## config.mk

```make
export PLATFORM = asap7
export DESIGN_NAME = i2c_write_sequencer
export DESIGN_NICKNAME = d
export VERILOG_FILES = /design/src/rtl/i2c_write_sequencer.sv
export SDC_FILE = /design/constraint.sdc
export NUM_CORES = 1
export LEC_CHECK = 0
export BUFFER_PORTS_ARGS = -buffer_cell BUFx4_ASAP7_75t_R
export CAP_MARGIN = 10
export CORE_AREA = 1.5 1.5 7.4 13.4
export CORNER = BC
export DETAILED_ROUTE_END_ITERATION = 8
export DIE_AREA = 0 0 8.9 14.9
export PLACE_DENSITY = 0.72
export SKIP_CTS_REPAIR_TIMING = 1
export SYNTH_ARGS = -nofsm -noshare
export SYNTH_HDL_FRONTEND = slang
export SYNTH_SLANG_ARGS = --single-unit
```

## constraint.sdc

```tcl
# times in ps, capacitances in fF
create_clock -name clk -period 320 [get_ports clk]
set_input_delay 16 -clock clk [delete_from_list [all_inputs] [get_ports clk]]
set_output_delay 16 -clock clk [all_outputs]
set_load 0.5 [all_outputs]
```

## src/rtl/i2c_write_sequencer.sv

```systemverilog
// I2C write sequencer: on a synchronised start_bar press, issues START + address + payload bytes + STOP
// to a byte-level I2C controller. Optional NACK retry is enabled with macro I2C_SEQ_RETRY_EN.
module i2c_write_sequencer #(
    parameter int         SEQ_LEN   = 3,
    parameter logic [6:0] DEV_ADDR  = 7'h50,
    parameter int         MAX_RETRY = 3
) (
    input  logic                       clk,
    input  logic                       reset,
    input  logic                       start_bar,
    input  logic [8*(SEQ_LEN-1)-1:0]   payload,
    output logic                       cmd_valid,
    input  logic                       cmd_ready,
    output logic [7:0]                 cmd_data,
    output logic                       cmd_start,
    output logic                       cmd_stop,
    input  logic                       rsp_valid,
    input  logic                       rsp_nack,
    output logic                       busy,
    output logic                       done,
    output logic                       indicate_ack_received_bar,
    output logic                       indicate_nack_received_bar,
    output logic [7:0]                 display
);

    // state    | meaning
    // IDLE     | waiting for a start event
    // ISSUE    | command presented, waiting for cmd_ready
    // WAIT_RSP | command accepted, waiting for ACK/NACK
    // FINISH   | one-cycle done pulse, indicators updated
    typedef enum logic [1:0] {IDLE, ISSUE, WAIT_RSP, FINISH} state_t;

    localparam logic [3:0] LAST_IDX    = 4'(SEQ_LEN - 1);
    localparam logic [3:0] RETRY_LIMIT = (MAX_RETRY > 14) ? 4'd14 : 4'(MAX_RETRY);
`ifdef I2C_SEQ_RETRY_EN
    localparam bit RETRY_EN = 1'b1;
`else
    localparam bit RETRY_EN = 1'b0;
`endif

    state_t                   state_q;
    logic [8*(SEQ_LEN-1)-1:0] cap_q;
    logic [3:0]               idx_q;
    logic [3:0]               attempt_q;
    logic [3:0]               ack_q;

    logic       sync_1, sync_2, sync_2_d;
    logic [2:0] settle;
    logic       start_evt;

    function automatic logic [3:0] sat_inc(input logic [3:0] v);
        return (v == 4'hF) ? v : v + 4'd1;
    endfunction

    // settle[2] marks sync_2_d as holding a real sample, so a button held
    // through reset release cannot look like a falling edge.
    always_ff @(posedge clk or posedge reset) begin
        if (reset) begin
            sync_1    <= 1'b1;
            sync_2    <= 1'b1;
            sync_2_d  <= 1'b1;
            settle    <= 3'b000;
            start_evt <= 1'b0;
        end else begin
            sync_1    <= start_bar;
            sync_2    <= sync_1;
            sync_2_d  <= sync_2;
            settle    <= {settle[1:0], 1'b1};
            start_evt <= settle[2] & sync_2_d & ~sync_2;
        end
    end

    assign display = {attempt_q, ack_q};

    always_ff @(posedge clk or posedge reset) begin
        if (reset) begin
            state_q                    <= IDLE;
            cap_q                      <= '0;
            idx_q                      <= 4'd0;
            attempt_q                  <= 4'd0;
            ack_q                      <= 4'd0;
            cmd_valid                  <= 1'b0;
            cmd_data                   <= 8'h00;
            cmd_start                  <= 1'b0;
            cmd_stop                   <= 1'b0;
            busy                       <= 1'b0;
            done                       <= 1'b0;
            indicate_ack_received_bar  <= 1'b1;
            indicate_nack_received_bar <= 1'b1;
        end else begin
            case (state_q)
                IDLE: begin
                    done <= 1'b0;
                    if (start_evt) begin
                        cap_q     <= payload;
                        idx_q     <= 4'd0;
                        attempt_q <= 4'd1;
                        ack_q     <= 4'd0;
                        busy      <= 1'b1;
                        cmd_valid <= 1'b1;
                        cmd_data  <= {DEV_ADDR, 1'b0};
                        cmd_start <= 1'b1;
                        cmd_stop  <= 1'b0;
                        state_q   <= ISSUE;
                    end
                end
                ISSUE: begin
                    if (cmd_ready) begin
                        cmd_valid <= 1'b0;
                        cmd_start <= 1'b0;
                        cmd_stop  <= 1'b0;
                        state_q   <= WAIT_RSP;
                    end
                end
                WAIT_RSP: begin
                    if (rsp_valid && !rsp_nack) begin
                        ack_q <= sat_inc(ack_q);
                        if (idx_q == LAST_IDX) begin
                            done                       <= 1'b1;
                            indicate_ack_received_bar  <= 1'b0;
                            indicate_nack_received_bar <= 1'b1;
                            state_q                    <= FINISH;
                        end else begin
                            // payload byte k lives at bit 8*(k-1); k = idx_q + 1
                            idx_q     <= idx_q + 4'd1;
                            cmd_valid <= 1'b1;
                            cmd_data  <= cap_q[8*int'(idx_q) +: 8];
                            cmd_start <= 1'b0;
                            cmd_stop  <= ((idx_q + 4'd1) == LAST_IDX);
                            state_q   <= ISSUE;
                        end
                    end else if (rsp_valid && rsp_nack) begin
                        if (RETRY_EN && (attempt_q <= RETRY_LIMIT)) begin
                            attempt_q <= sat_inc(attempt_q);
                            idx_q     <= 4'd0;
                            ack_q     <= 4'd0;
                            cmd_valid <= 1'b1;
                            cmd_data  <= {DEV_ADDR, 1'b0};
                            cmd_start <= 1'b1;
                            cmd_stop  <= 1'b0;
                            state_q   <= ISSUE;
                        end else begin
                            // controller issues STOP itself after a NACK
                            done                       <= 1'b1;
                            indicate_ack_received_bar  <= 1'b1;
                            indicate_nack_received_bar <= 1'b0;
                            state_q                    <= FINISH;
                        end
                    end
                end
                FINISH: begin
                    done    <= 1'b0;
                    busy    <= 1'b0;
                    state_q <= IDLE;
                end
                default: state_q <= IDLE;
            endcase
        end
    end

endmodule

```

* Word-level counts from Yosys, hierarchy flattened
Index checks and enable logic that the tools add are counted.
** Word-level totals
- Output and inout port bits :: 23
- Bits of input ports :: 22
- Register bits after elaboration :: 49
- Logic and storage cells :: 94
** Cells by class
- Bitwise operators :: 3
- Eq/ne operators :: 14
- Shift operators :: 1
- Reductions and logical operators :: 18
- Add/sub/neg operators :: 2
- Muxes and demuxes :: 38
** Operators with widths (number)
- $mux 8 :: 3
- $mux 4 :: 5
- $mux 1 :: 16
- $pmux 4 s2 :: 2
- $pmux 8 s2 :: 1
- $shiftx 16x8->8 :: 1
- $mux 2 :: 5
- $ne 2x2->1 const B :: 5
- $pmux 1 s3 :: 3
- $reduce_and 3->1 :: 3
- $add 4x1->4 const B :: 2
- $eq 4x2->1 const B :: 2
- $pmux 2 s4 :: 1
- $reduce_and 4->1 :: 2
- $reduce_bool 2->1 :: 4
- $ne 3x3->1 const B :: 2
- $reduce_and 5->1 :: 1
- $eq 2x2->1 const B :: 2
- $eq 4x4->1 const B :: 1
- $pmux 1 s2 :: 2
- $reduce_and 2->1 :: 2
- $reduce_bool 3->1 :: 1
- $and 1x1->1 :: 2
- $eq 2x1->1 const B :: 1
- 6 further kinds :: 7

* Longest topological paths before layout
Gate-level depths: netlist of the first run.
- Depth after elaboration :: 5
- Mapped depth :: 6
- Gate-level depth less buffers :: 5

* Least setup slack after synthesis of the first run
No wires, ideal clock.
- Kind :: reg-to-reg
- From :: register idx_q[0]
- To :: register cmd_start
- Clock period less this slack :: 188.7 ps
- Buffers on the path :: 1
- Required time :: 304.7 ps
- Setup time :: 15.3 ps
- Slack :: 131.3 ps
- Data arrival time :: 173.4 ps
- Stages on the path, launching flop included :: 7
- Path through :: DFFASRHQNx1 INVx4 OR4x2 AO21x2 BUFx6f OR2x2 OAI21x1
** Between the ends
- Cells in the longest elaborated chain, start to end :: 3
** RTL lines
- start: declaration :: line 43 : logic [3:0] idx_q;
- start signal: assignment :: line 125 : idx_q <= idx_q + 4'd1;
- $eq 4x2->1 :: line 118 : if (idx_q == LAST_IDX) begin
- $ne 2x2->1 (no line)
- $reduce_and 5->1 (no line)
- end signal: assignment :: line 110 : cmd_start <= 1'b0;
- end signal: assignment :: line 128 : cmd_start <= 1'b0;
- end signal: assignment :: line 139 : cmd_start <= 1'b1;
- end: declaration :: line 15 : output logic cmd_start,
Every way passes these cells.
A chain may end at the register's enable or synchronous reset.

* Worst setup path after layout of the first run
- From :: register idx_q[0]
- To :: register idx_q[2]
** Between the ends
- Cells in the longest elaborated chain, start to end :: 4
- Elaborated cells on any way between the ends :: 7
- Those cells by class :: add/sub (1); eq/ne (2); mux (3); reduce/logical (1)
** RTL lines
- $add 4x1->4 :: line 125
- $mux 4 :: line 118
- $mux 4 :: line 116 : if (rsp_valid && !rsp_nack) begin
- $pmux 4 s2 :: line 91 : case (state_q)
Parallel ways exist; a longest one is shown, timed or not. The select of a mux whose other input is x is not followed.

==> out/metrics.yaml, run 1 <==
die:
  boundaryPins: 45
  rows: 43
  start_util_pct: 48.9
  dieArea_um2: 133
  die_w_um: 8.90
  coreArea_um2: 68.3
  fp.dieH_um: 14.9
cts:
  clkTransAtPathRegs_ps: 20
  cts_tree: "done"
  cts_buffers: 5
  clockRootBuffer: "BUFx4"
  cts.sinks: 49
  cts.path.max_buffers: 2
  htree_levels: 2
  clk_latency_ps: 43
finish:
  area_delta_synth_final_pct: 33.2
  diodes: 0
  final_cell_area_um2: 44.5
  utilization_pct: 65.2
  multi_input_area_um2: 12.2
  seq_area_um2: 18.6
  drive_gt1_share_pct: 36.2
  nFillCells: 372
  finalNetCount: 364
  mostFrequentLayoutCells: "TIEHIx1 (50), DFFASRHQNx1 (49), BUFx4 (46), INVx1 (36), BUFx2 (28)"
  layout_commonest_cell: "TIEHIx1"
  final_cells: 429
critical_path:
  reg2reg_depth: 5
  cp_data_arrival_time_ps: 256
  worstSetupStartpointType: "flop"
  critPathLaunch: "idx_q[0]"
  crit_path_end_kind: "flop"
  endpoint: "idx_q[2]"
  worstSetupPathType: "flop to flop"
  worstPathRequired_ps: 349
  r2r-start: "idx_q[0]"
  rr_endpoint: "idx_q[2]"
  worst-r2r-setup-slack_ps: 93
  cp_max_fo: 16
synthesis:
  avgSynthCellArea_um2: 0.149
  synth_top_area_share_pct: 55.6
  synth-seq-area-share_pct: 55.6
  syn_area_um2: 33.4
  ys_warn_count: 1
  yosys.area.top_type: "DFFASRHQNx1"
  synth_cell_types: 27
  ys_ff_latch: 49
  synth_cells: 224
  synthTopCellsByArea: "DFFASRHQNx1 (56%), OA21x2 (7.0%), NAND2x1 (5.2%)"
timing:
  worst_slack_ps: 93.5
  worst_hold_slack_ps: 2.31
  slew-limit-headroom_pct: 62.2
  fmax_mhz: 4410
  worst_pin_slew_ps: 121
  rsz0062_at_grt: "false"
  final-setup-viol-count: 0
  finalSetupTns_ps: 0
  skew_ps: 3.05
  finalMaxSlewViolations: 0
  min_period_ps: 227
  period_share_pct: 70.8
  finalHoldViolCount: 0
detailed_routing:
  ant_nets: 0
  wl_per_cell_um: 1.40
  route.final.wire_length_um: 600
  drt-pass1-iter-count: 2
  vias: 2298
  drc: 0
  post_drt_via_cell_ratio: 5.36
  initialDrtViolationCount: 40
place:
  pre_cts_ws_ps: 97.1
  port-buffer-count: 41
  place_hpwl_um: 462
  gp_congestion: 0.499
  place_area_um2: 41.7
  dp_cells: 394
power_and_ir_drop:
  power_density_mw_per_mm2: 19500
  ir_worst_vdd_uv: 10900
  p_leak_nw: 21.2
  p_total_mw: 0.867
global_routing:
  grt_first_pass_wirelength_um: 982
  track_usage_pct: 5.76
  overflow: 0
  grt_max_degree: 50
  first_global_vias: 2134
flow_run:
  drv_cap: 0
run_status:
  outcome: "finished, final reports clean"
worst_hold_path:
  hp-class: "input pin to flop"
[state kept, by name, summed over array words and instances, names as in the netlist]
signal                      count
sync_2_d                        1
cap_q                          16
cmd_valid                       1
busy                            1
sync_1                          1
indicate_ack_received_bar       1
cmd_data                        8
attempt_q                       1
done                            1
ack_q                           4
cmd_start                       1
indicate_nack_received_bar      1
cmd_stop                        1
state_q                         2
settle                          3
sync_2                          1
idx_q                           4
start_evt                       1
[cell type report]
| cell class | count | area share (%) |
|---|---|---|
| clock buffer | 7 | 1.70 |
| clock inverter | 1 | 0.164 |
| inverter | 38 | 3.86 |
| multi-input combinational | 125 | 27.5 |
| sequential | 49 | 41.7 |
| tap | 86 | 5.63 |
| tie | 53 | 5.21 |
| timing repair buffer | 70 | 14.2 |
[where the power goes]
| part | total (mW) | switching [mW] | leakage (nW) | internal (mW) |
|---|---|---|---|---|
| Clock | 0.127 | 0.0701 | 0.625 | 0.0572 |
| Combinational | 0.344 | 0.138 | 14.9 | 0.206 |
| Sequential | 0.396 | 0.0747 | 5.66 | 0.321 |
| Total | 0.867 | 0.283 | 21.2 | 0.584 |
[how the worst min path moves through the flow]
stage                    start        to  slack (ps)  cells after the start
finish              payload[3]  cap_q[3]           2                      3
global route        payload[3]  cap_q[3]       -0.01                      3
CTS                  start_bar    sync_1         -27                      1
detailed placement   start_bar    sync_1          22                      1
global placement     start_bar    sync_1          22                      1
floorplan            start_bar    sync_1           6                      0
[routing by layer]
layer	global-route usage (%)	vias to the layer above	routed length (um)
M1	-	906	-
M2	11.0	1267	195
M3	12.1	98	330
M4	2.04	27	40
M5	2.88	0	33
M6	0	0	0
M7	0	-	0
[synthesized netlist by cell type]
master,count
AND2x2,10
AND3x1,6
AND4x1,3
AO21x1,13
AO21x2,2
AO221x1,1
AO22x1,1
AOI21x1,3
BUFx2,9
BUFx6f,1
DFFASRHQNx1,49
INVx1,36
INVx2,1
INVx4,1
NAND2x1,20
NOR2x1,2
NOR3x1,1
OA211x2,2
OA21x2,23
OA22x2,2
OAI21x1,14
OR2x2,4
OR3x1,15
OR4x1,2
OR4x2,1
TIEHIx1,1
TIELOx1,1
[kinds of logic (layout without fill, tap and decap cells)]
kind of cell | after synthesis | in the layout | synth area share (%)
buffers and inverters | 48 | 116 | 7.54
DFF | 49 | 49 | 55.6
other | 2 | 53 | 0.262
AOI/OAI and AO/OA | 61 | 61 | 19.4
and+or+nand+nor | 64 | 64 | 17.3
[worst max-delay path: stages (launching register included)]
cell,delay (ps)
DFFASRHQNx1,82
INVx4,18
OR4x2,39
AOI21x1,32
OA21x2,26
AO21x1,12
Power figures use the tool's default switching activity.
==> run 2, diff against run 1 <==
--- a/config.mk
+++ b/config.mk
@@ -5,13 +5,14 @@
 export SDC_FILE = /design/constraint.sdc
 export NUM_CORES = 1
 export LEC_CHECK = 0
+export ABC_AREA = 1
 export BUFFER_PORTS_ARGS = -buffer_cell BUFx4_ASAP7_75t_R
 export CAP_MARGIN = 10
-export CORE_AREA = 1.5 1.5 7.4 13.4
+export CORE_AREA = 1.5 1.5 7.9 14.4
 export CORNER = BC
 export DETAILED_ROUTE_END_ITERATION = 8
-export DIE_AREA = 0 0 8.9 14.9
-export PLACE_DENSITY = 0.72
+export DIE_AREA = 0 0 9.4 15.9
+export PLACE_DENSITY = 0.74
 export SKIP_CTS_REPAIR_TIMING = 1
 export SYNTH_ARGS = -nofsm -noshare
 export SYNTH_HDL_FRONTEND = slang
==> constraint.sdc (replaced) <==
# times in ps, capacitances in fF
create_clock -name clk -period 196 [get_ports clk]
set_input_delay 9.8 -clock clk [delete_from_list [all_inputs] [get_ports clk]]
set_output_delay 9.8 -clock clk [all_outputs]
set_load 0.5 [all_outputs]
==> out/metrics.yaml, run 2 <==
run_status:
  outcome: "finished, final reports clean"
timing:
  finalSetupTns_ps: 0  # unchanged
  finalHoldViolCount: 0  # unchanged
  fmax_mhz: 5320  # +21%
  final-setup-viol-count: 0  # unchanged
  min_period_ps: 188  # -38.7 ps
  worst_pin_slew_ps: 118  # -2.56 ps
  skew_ps: 2.77  # -0.278 ps
  rsz0062_at_grt: "false"
  slew-limit-headroom_pct: 63.0  # +0.80 points
  period_share_pct: 95.8  # +25 points
  finalMaxSlewViolations: 0  # unchanged
place:
  place_hpwl_um: 592  # +28%
  gp_congestion: 0.514  # +3.0%
  place_area_um2: 47.8  # +15%
  port-buffer-count: 41  # unchanged
critical_path:
  worstPathRequired_ps: 225  # -124 ps
  cp_data_arrival_time_ps: 217  # -39 ps
  worstSetupPathType: "flop to flop"
  worstSetupStartpointType: "flop"
  cp_max_fo: 13  # -3
  crit_path_end_kind: "flop"
global_routing:
  track_usage_pct: 6.22  # +0.46 points
  grt_first_pass_wirelength_um: 1180  # +20%
  grt_max_degree: 25  # -50%
  overflow: 0  # unchanged
  first_global_vias: 2511  # +18%
finish:
  final_cell_area_um2: 51.1  # +15%
  finalNetCount: 418  # +15%
  largest_reg_flops: 16  # unchanged
  layout_commonest_cell: "TIEHIx1"
  area_delta_synth_final_pct: 30.4
  nFillCells: 433  # +16%
  top_register: "cap_q"
  diodes: 0  # unchanged
  drive_gt1_share_pct: 29.7  # -6.4 points
  mostFrequentLayoutCells: "TIEHIx1 (50), DFFASRHQNx1 (49), BUFx4 (46), INVx1 (43), OAI21x1 (39)"
  top_regs: "cap_q (16), cmd_data (8)"
power_and_ir_drop:
  p_total_mw: 1.71  # +97%
  p_clk_share_pct: 15.3  # +0.6 points
  switching_share_pct: 41.3  # +8.6 points
  pwr-share-comb_pct: 52.2  # +13 points
  power_density_mw_per_mm2: 33400  # +72%
  p_int_mw: 1.00  # +72%
  share_seq_of_total_power_pct: 32.6  # -13 points
  switchingPower_mw: 0.705  # +150%
  ir_worst_vdd_uv: 8300  # -24%
  p_leak_nw: 25.0  # +18%
detailed_routing:
  route.final.wire_length_um: 743  # +24%
  wl_per_cell_um: 1.51  # +8.2%
  post_drt_via_cell_ratio: 5.20  # -3.0%
  vias: 2551  # +11%
  ant_nets: 0  # unchanged
  drt-pass1-iter-count: 2  # unchanged
  drc: 0  # unchanged
  initialDrtViolationCount: 41  # +2.5%
die:
  die_w_um: 9.40  # +5.6%
  start_util_pct: 48.4  # -0.47 points
  coreArea_um2: 80.9  # +18%
  fp.dieH_um: 15.9  # +6.7%
  dieArea_um2: 149  # +13%
  rows: 47  # +9.3%
  boundaryPins: 45  # unchanged
cts:
  cts.path.max_buffers: 2  # unchanged
  clk_latency_ps: 43  # about the same
  cts_tree: "done"
  clockRootBuffer: "BUFx4"
  clkTransAtPathRegs_ps: 20  # about the same
  cts.sinks: 49  # unchanged
  htree_levels: 2  # unchanged
  cts_buffers: 5  # unchanged
flow_run:
  drv_cap: 0  # unchanged
synthesis:
  synth_cells: 268  # +20%
  avgSynthCellArea_um2: 0.146  # -2.1%
  yosys.area.top_type: "DFFASRHQNx1"
  synth_compound_area_share_pct: 21.2  # +1.8 points
  syn_area_um2: 39.2  # +17%
  synthAdderAreaFrac_pct: 0  # unchanged
  ys_warn_count: 1  # unchanged
  synth_cell_types: 30  # +11%
  synthSimpleGateAreaFrac_pct: 20.4  # +3.1 points
  synth_top_area_share_pct: 47.4  # -8.1 points
  ys.flop_type: "DFFASRHQNx1"
  synth-seq-area-share_pct: 47.4  # -8.1 points
  synth-xor-area-share_pct: 0.409  # +0.41 points
  ys_ff_latch: 49  # unchanged
  postSynth.asyncResetShare_pct: 100  # unchanged
  synthTopCellsByCount: "DFFASRHQNx1 (49), INVx1 (43), OAI21x1 (39), AO21x1 (30), NAND2x1 (24)"
  synthTopCellsByArea: "DFFASRHQNx1 (47%), OAI21x1 (12%), AO21x1 (6.7%)"
  synth_comb_area_leader: "compound AO/OA/AOI/OAI gates"
  synth_most_common_cell: "DFFASRHQNx1"
worst_hold_path:
  hp-class: "input pin to flop"
[run 2: final cells by class]
cell class              instances  area (um^2)  area share [%]
tie cells                      53         2.32            4.54
clock buffers                   8         1.09            2.14
multi-input cells             155         16.4            32.2
well taps                      94         2.74            5.37
inverters                      48         2.30            4.51
repair buffers                 84         7.63            14.9
flip-flops and latches         49         18.6            36.4
[run 2: worst paths after layout]
path                             start  slack [ps]  depth (start not counted)           to
min reg2reg                     sync_1          31                          1       sync_2
min in group asynchronous        reset           8                          3    settle[0]
min                        payload[10]           3                          4    cap_q[10]
max in group asynchronous        reset         122                          4     cap_q[5]
max                         state_q[1]           8                          7  cmd_data[3]
max reg2reg                 state_q[1]           8                          7  cmd_data[3]
[run 2: per-layer routing]
layer	wire (um)	track usage [%]	part of all wire, %	vias up
M1	-	-	-	1040
M2	212	10.1	29	1378
M3	452	15.5	61	101
M4	43	1.73	5.8	32
M5	34	2.37	4.6	0
M6	0	0	0	0
M7	0	0	0	-
[run 2: metrics by stage]
| step | util, % | instances | hold WS, ps | worst slack [ps] |
|---|---|---|---|---|
| final | 63.2 | 491 | 2.93 | 8.16 |
| after global routing | 63.2 | 491 | 3.08 | 2.94 |
| after CTS | 60.5 | 461 | -32.7 | 9.01 |
| after detailed placement | 59.1 | 453 | 16.1 | 12.0 |
| after global placement | 59.1 | 453 | 16.1 | 13.4 |
| after floorplan | - | 319 | -0.172 | 16.7 |
[run 2: critical path: stages, from the launching register on]
cell and delay, ps:
DFFASRHQNx1 53, BUFx3 23, INVx4 10, NAND2x2 11, NOR2x2 16, NOR3x2 14, NAND2x2 25, OAI21x1 16
[run 2: cells by family (layout without fill, tap and decap cells)]
logic type             Yosys count  count (layout)
AO/OA/AOI/OAI                   78              78
AND/OR/NAND/NOR                 76              76
buffers and inverters           62             140
flip-flops                      49              49
other                            2              53
XOR/XNOR                         1               1
[run 2: power groups by stage]
stage          logic (mW)  clock network (mW)  registers (mW)
3_5_place_dp        0.882                   0           0.567
5_1_grt             0.933               0.272           0.562
6_report            0.891               0.261           0.556
2_1_floorplan       0.753                   0           0.560
4_1_cts             0.884               0.265           0.557
3_3_place_gp        0.876                   0           0.565
==> run 3, diff against run 2 <==
--- a/config.mk
+++ b/config.mk
@@ -5,14 +5,13 @@
 export SDC_FILE = /design/constraint.sdc
 export NUM_CORES = 1
 export LEC_CHECK = 0
-export ABC_AREA = 1
 export BUFFER_PORTS_ARGS = -buffer_cell BUFx4_ASAP7_75t_R
 export CAP_MARGIN = 10
-export CORE_AREA = 1.5 1.5 7.9 14.4
+export CORE_AREA = 1.5 1.5 7.4 13.4
 export CORNER = BC
 export DETAILED_ROUTE_END_ITERATION = 8
-export DIE_AREA = 0 0 9.4 15.9
-export PLACE_DENSITY = 0.74
+export DIE_AREA = 0 0 8.9 14.9
+export PLACE_DENSITY = 0.75
 export SKIP_CTS_REPAIR_TIMING = 1
 export SYNTH_ARGS = -nofsm -noshare
 export SYNTH_HDL_FRONTEND = slang
==> out/metrics.yaml, run 3 (synthesis results as in run 1) <==
timing:
  finalHoldViolCount: 0  # unchanged
  rsz0062_at_grt: "false"
  finalMaxSlewViolations: 0  # unchanged
  worst_pin_slew_ps: 70.9  # -47.3 ps
  slew-limit-headroom_pct: 77.8  # +15 points
  fmax_mhz: 5540  # +4.0%
  period_share_pct: 92.2  # -3.7 points
  min_period_ps: 181  # -7.20 ps
  finalSetupTns_ps: 0  # unchanged
  worst_hold_slack_ps: 1.89  # -1.04 ps
  final-setup-viol-count: 0  # unchanged
  skew_ps: 3.75  # +0.978 ps
finish:
  top_regs: "cap_q (16), cmd_data (8)"
  top_register: "cap_q"
  area_delta_synth_final_pct: 38.9
  nFillCells: 381  # -12%
  seq_area_um2: 18.6  # unchanged
  mostFrequentLayoutCells: "TIEHIx1 (50), DFFASRHQNx1 (49), BUFx4 (46), BUFx2 (39), INVx1 (36)"
  finalNetCount: 385  # -7.9%
  layout_commonest_cell: "TIEHIx1"
  multi_input_area_um2: 12.2  # -25%
  diodes: 0  # unchanged
  drive_gt1_share_pct: 39.8  # +10 points
  largest_reg_flops: 16  # unchanged
  final_cells: 450  # -8.4%
place:
  gp_congestion: 0.519  # +0.93%
  port-buffer-count: 41  # unchanged
  dp_cells: 403  # -11%
  place_hpwl_um: 472  # -20%
global_routing:
  track_usage_pct: 5.70  # -0.52 points
  first_global_vias: 2097  # -16%
  grt_first_pass_wirelength_um: 983  # -17%
  grt_max_degree: 33  # +32%
  overflow: 0  # unchanged
detailed_routing:
  drt-pass1-iter-count: 4  # +2
  drc: 0  # unchanged
  initialDrtViolationCount: 37  # -9.8%
  vias: 2377  # -6.8%
  ant_nets: 0  # unchanged
  route.final.wire_length_um: 598  # -20%
  post_drt_via_cell_ratio: 5.28  # +1.7%
  wl_per_cell_um: 1.33  # -12%
power_and_ir_drop:
  p_leak_nw: 22.6  # -9.5%
  ir_worst_vdd_uv: 20000  # +140%
  power_density_mw_per_mm2: 31100  # -6.8%
die:
  dieArea_um2: 133  # -11%
  fp.dieH_um: 14.9  # -6.3%
  start_util_pct: 48.9  # +0.47 points
  rows: 43  # -8.5%
  coreArea_um2: 68.3  # -15%
  boundaryPins: 45  # unchanged
  die_w_um: 8.90  # -5.3%
critical_path:
  cp_data_arrival_time_ps: 211  # -6 ps
  cp_max_fo: 4  # -9
  worstPathRequired_ps: 227  # about the same
  crit_path_end_kind: "flop"
  worstSetupStartpointType: "flop"
  worstSetupPathType: "flop to flop"
run_status:
  outcome: "finished, final reports clean"
flow_run:
  drv_cap: 0  # unchanged
cts:
  cts.sinks: 49  # unchanged
  clockRootBuffer: "BUFx4"
  clkTransAtPathRegs_ps: 22  # +2 ps
  htree_levels: 2  # unchanged
  cts_tree: "done"
  cts_buffers: 5  # unchanged
  cts.path.max_buffers: 2  # unchanged
  clk_latency_ps: 45  # about the same
worst_hold_path:
  hp-class: "input pin to flop"
-- run 3: worst max-delay path, stage by stage, from the launching register on --
cell         delay [ps]
DFFASRHQNx1          51
INVx1                13
OR4x2                39
AND3x1               21
OR4x1                31
AOI21x1              10
-- run 3: path summary, 6_finish.rpt --
kind / startpoint / end / slack (ps) / cells past startpoint
max: idx_q[2] / indicate_nack_received_bar / 15 / 5
min: rsp_valid / done / 2 / 4
max reg2reg: idx_q[2] / indicate_nack_received_bar / 15 / 5
min reg2reg: sync_1 / sync_2 / 32 / 1
max in group asynchronous: reset / indicate_ack_received_bar / 128 / 5
min in group asynchronous: reset / settle[2] / 6 / 4
-- run 3: layer usage --
layer,vias to the layer above,track usage (%),routed length (um)
M7,-,0,0
M6,0,0,0
M5,0,2.15,28
M4,29,2.23,39
M3,95,12.2,320
M2,1305,11.0,208
M1,948,-,-
-- run 3: power breakdown --
group	total [mW]	internal, mW	switching, mW
clock network	0.206	0.0737	0.132
logic	0.614	0.361	0.253
registers	0.626	0.523	0.103
total	1.45	0.958	0.488
-- run 3: cell type report --
class / count / share of cell area (%)
sequential: 49 / 40.0
multi-input combinational: 125 / 26.4
timing repair buffer: 91 / 17.3
tap: 86 / 5.40
tie: 53 / 4.99
inverter: 38 / 3.71
clock buffer: 5 / 1.10
clock inverter: 3 / 1.07
-- run 3: through the flow --
stage                     instance area (um^2)  utilization [%]  power, mW  worst slack, ps
after detailed placement                  42.6             62.3       1.24             20.9
after CTS                                 43.6             63.8       1.44             17.1
after global placement                    42.6             62.3       1.23             23.1
after global routing                      46.4             67.9       1.50             9.66
final                                     46.4             67.9       1.45             15.4
after floorplan                           35.7                -       1.06             7.34
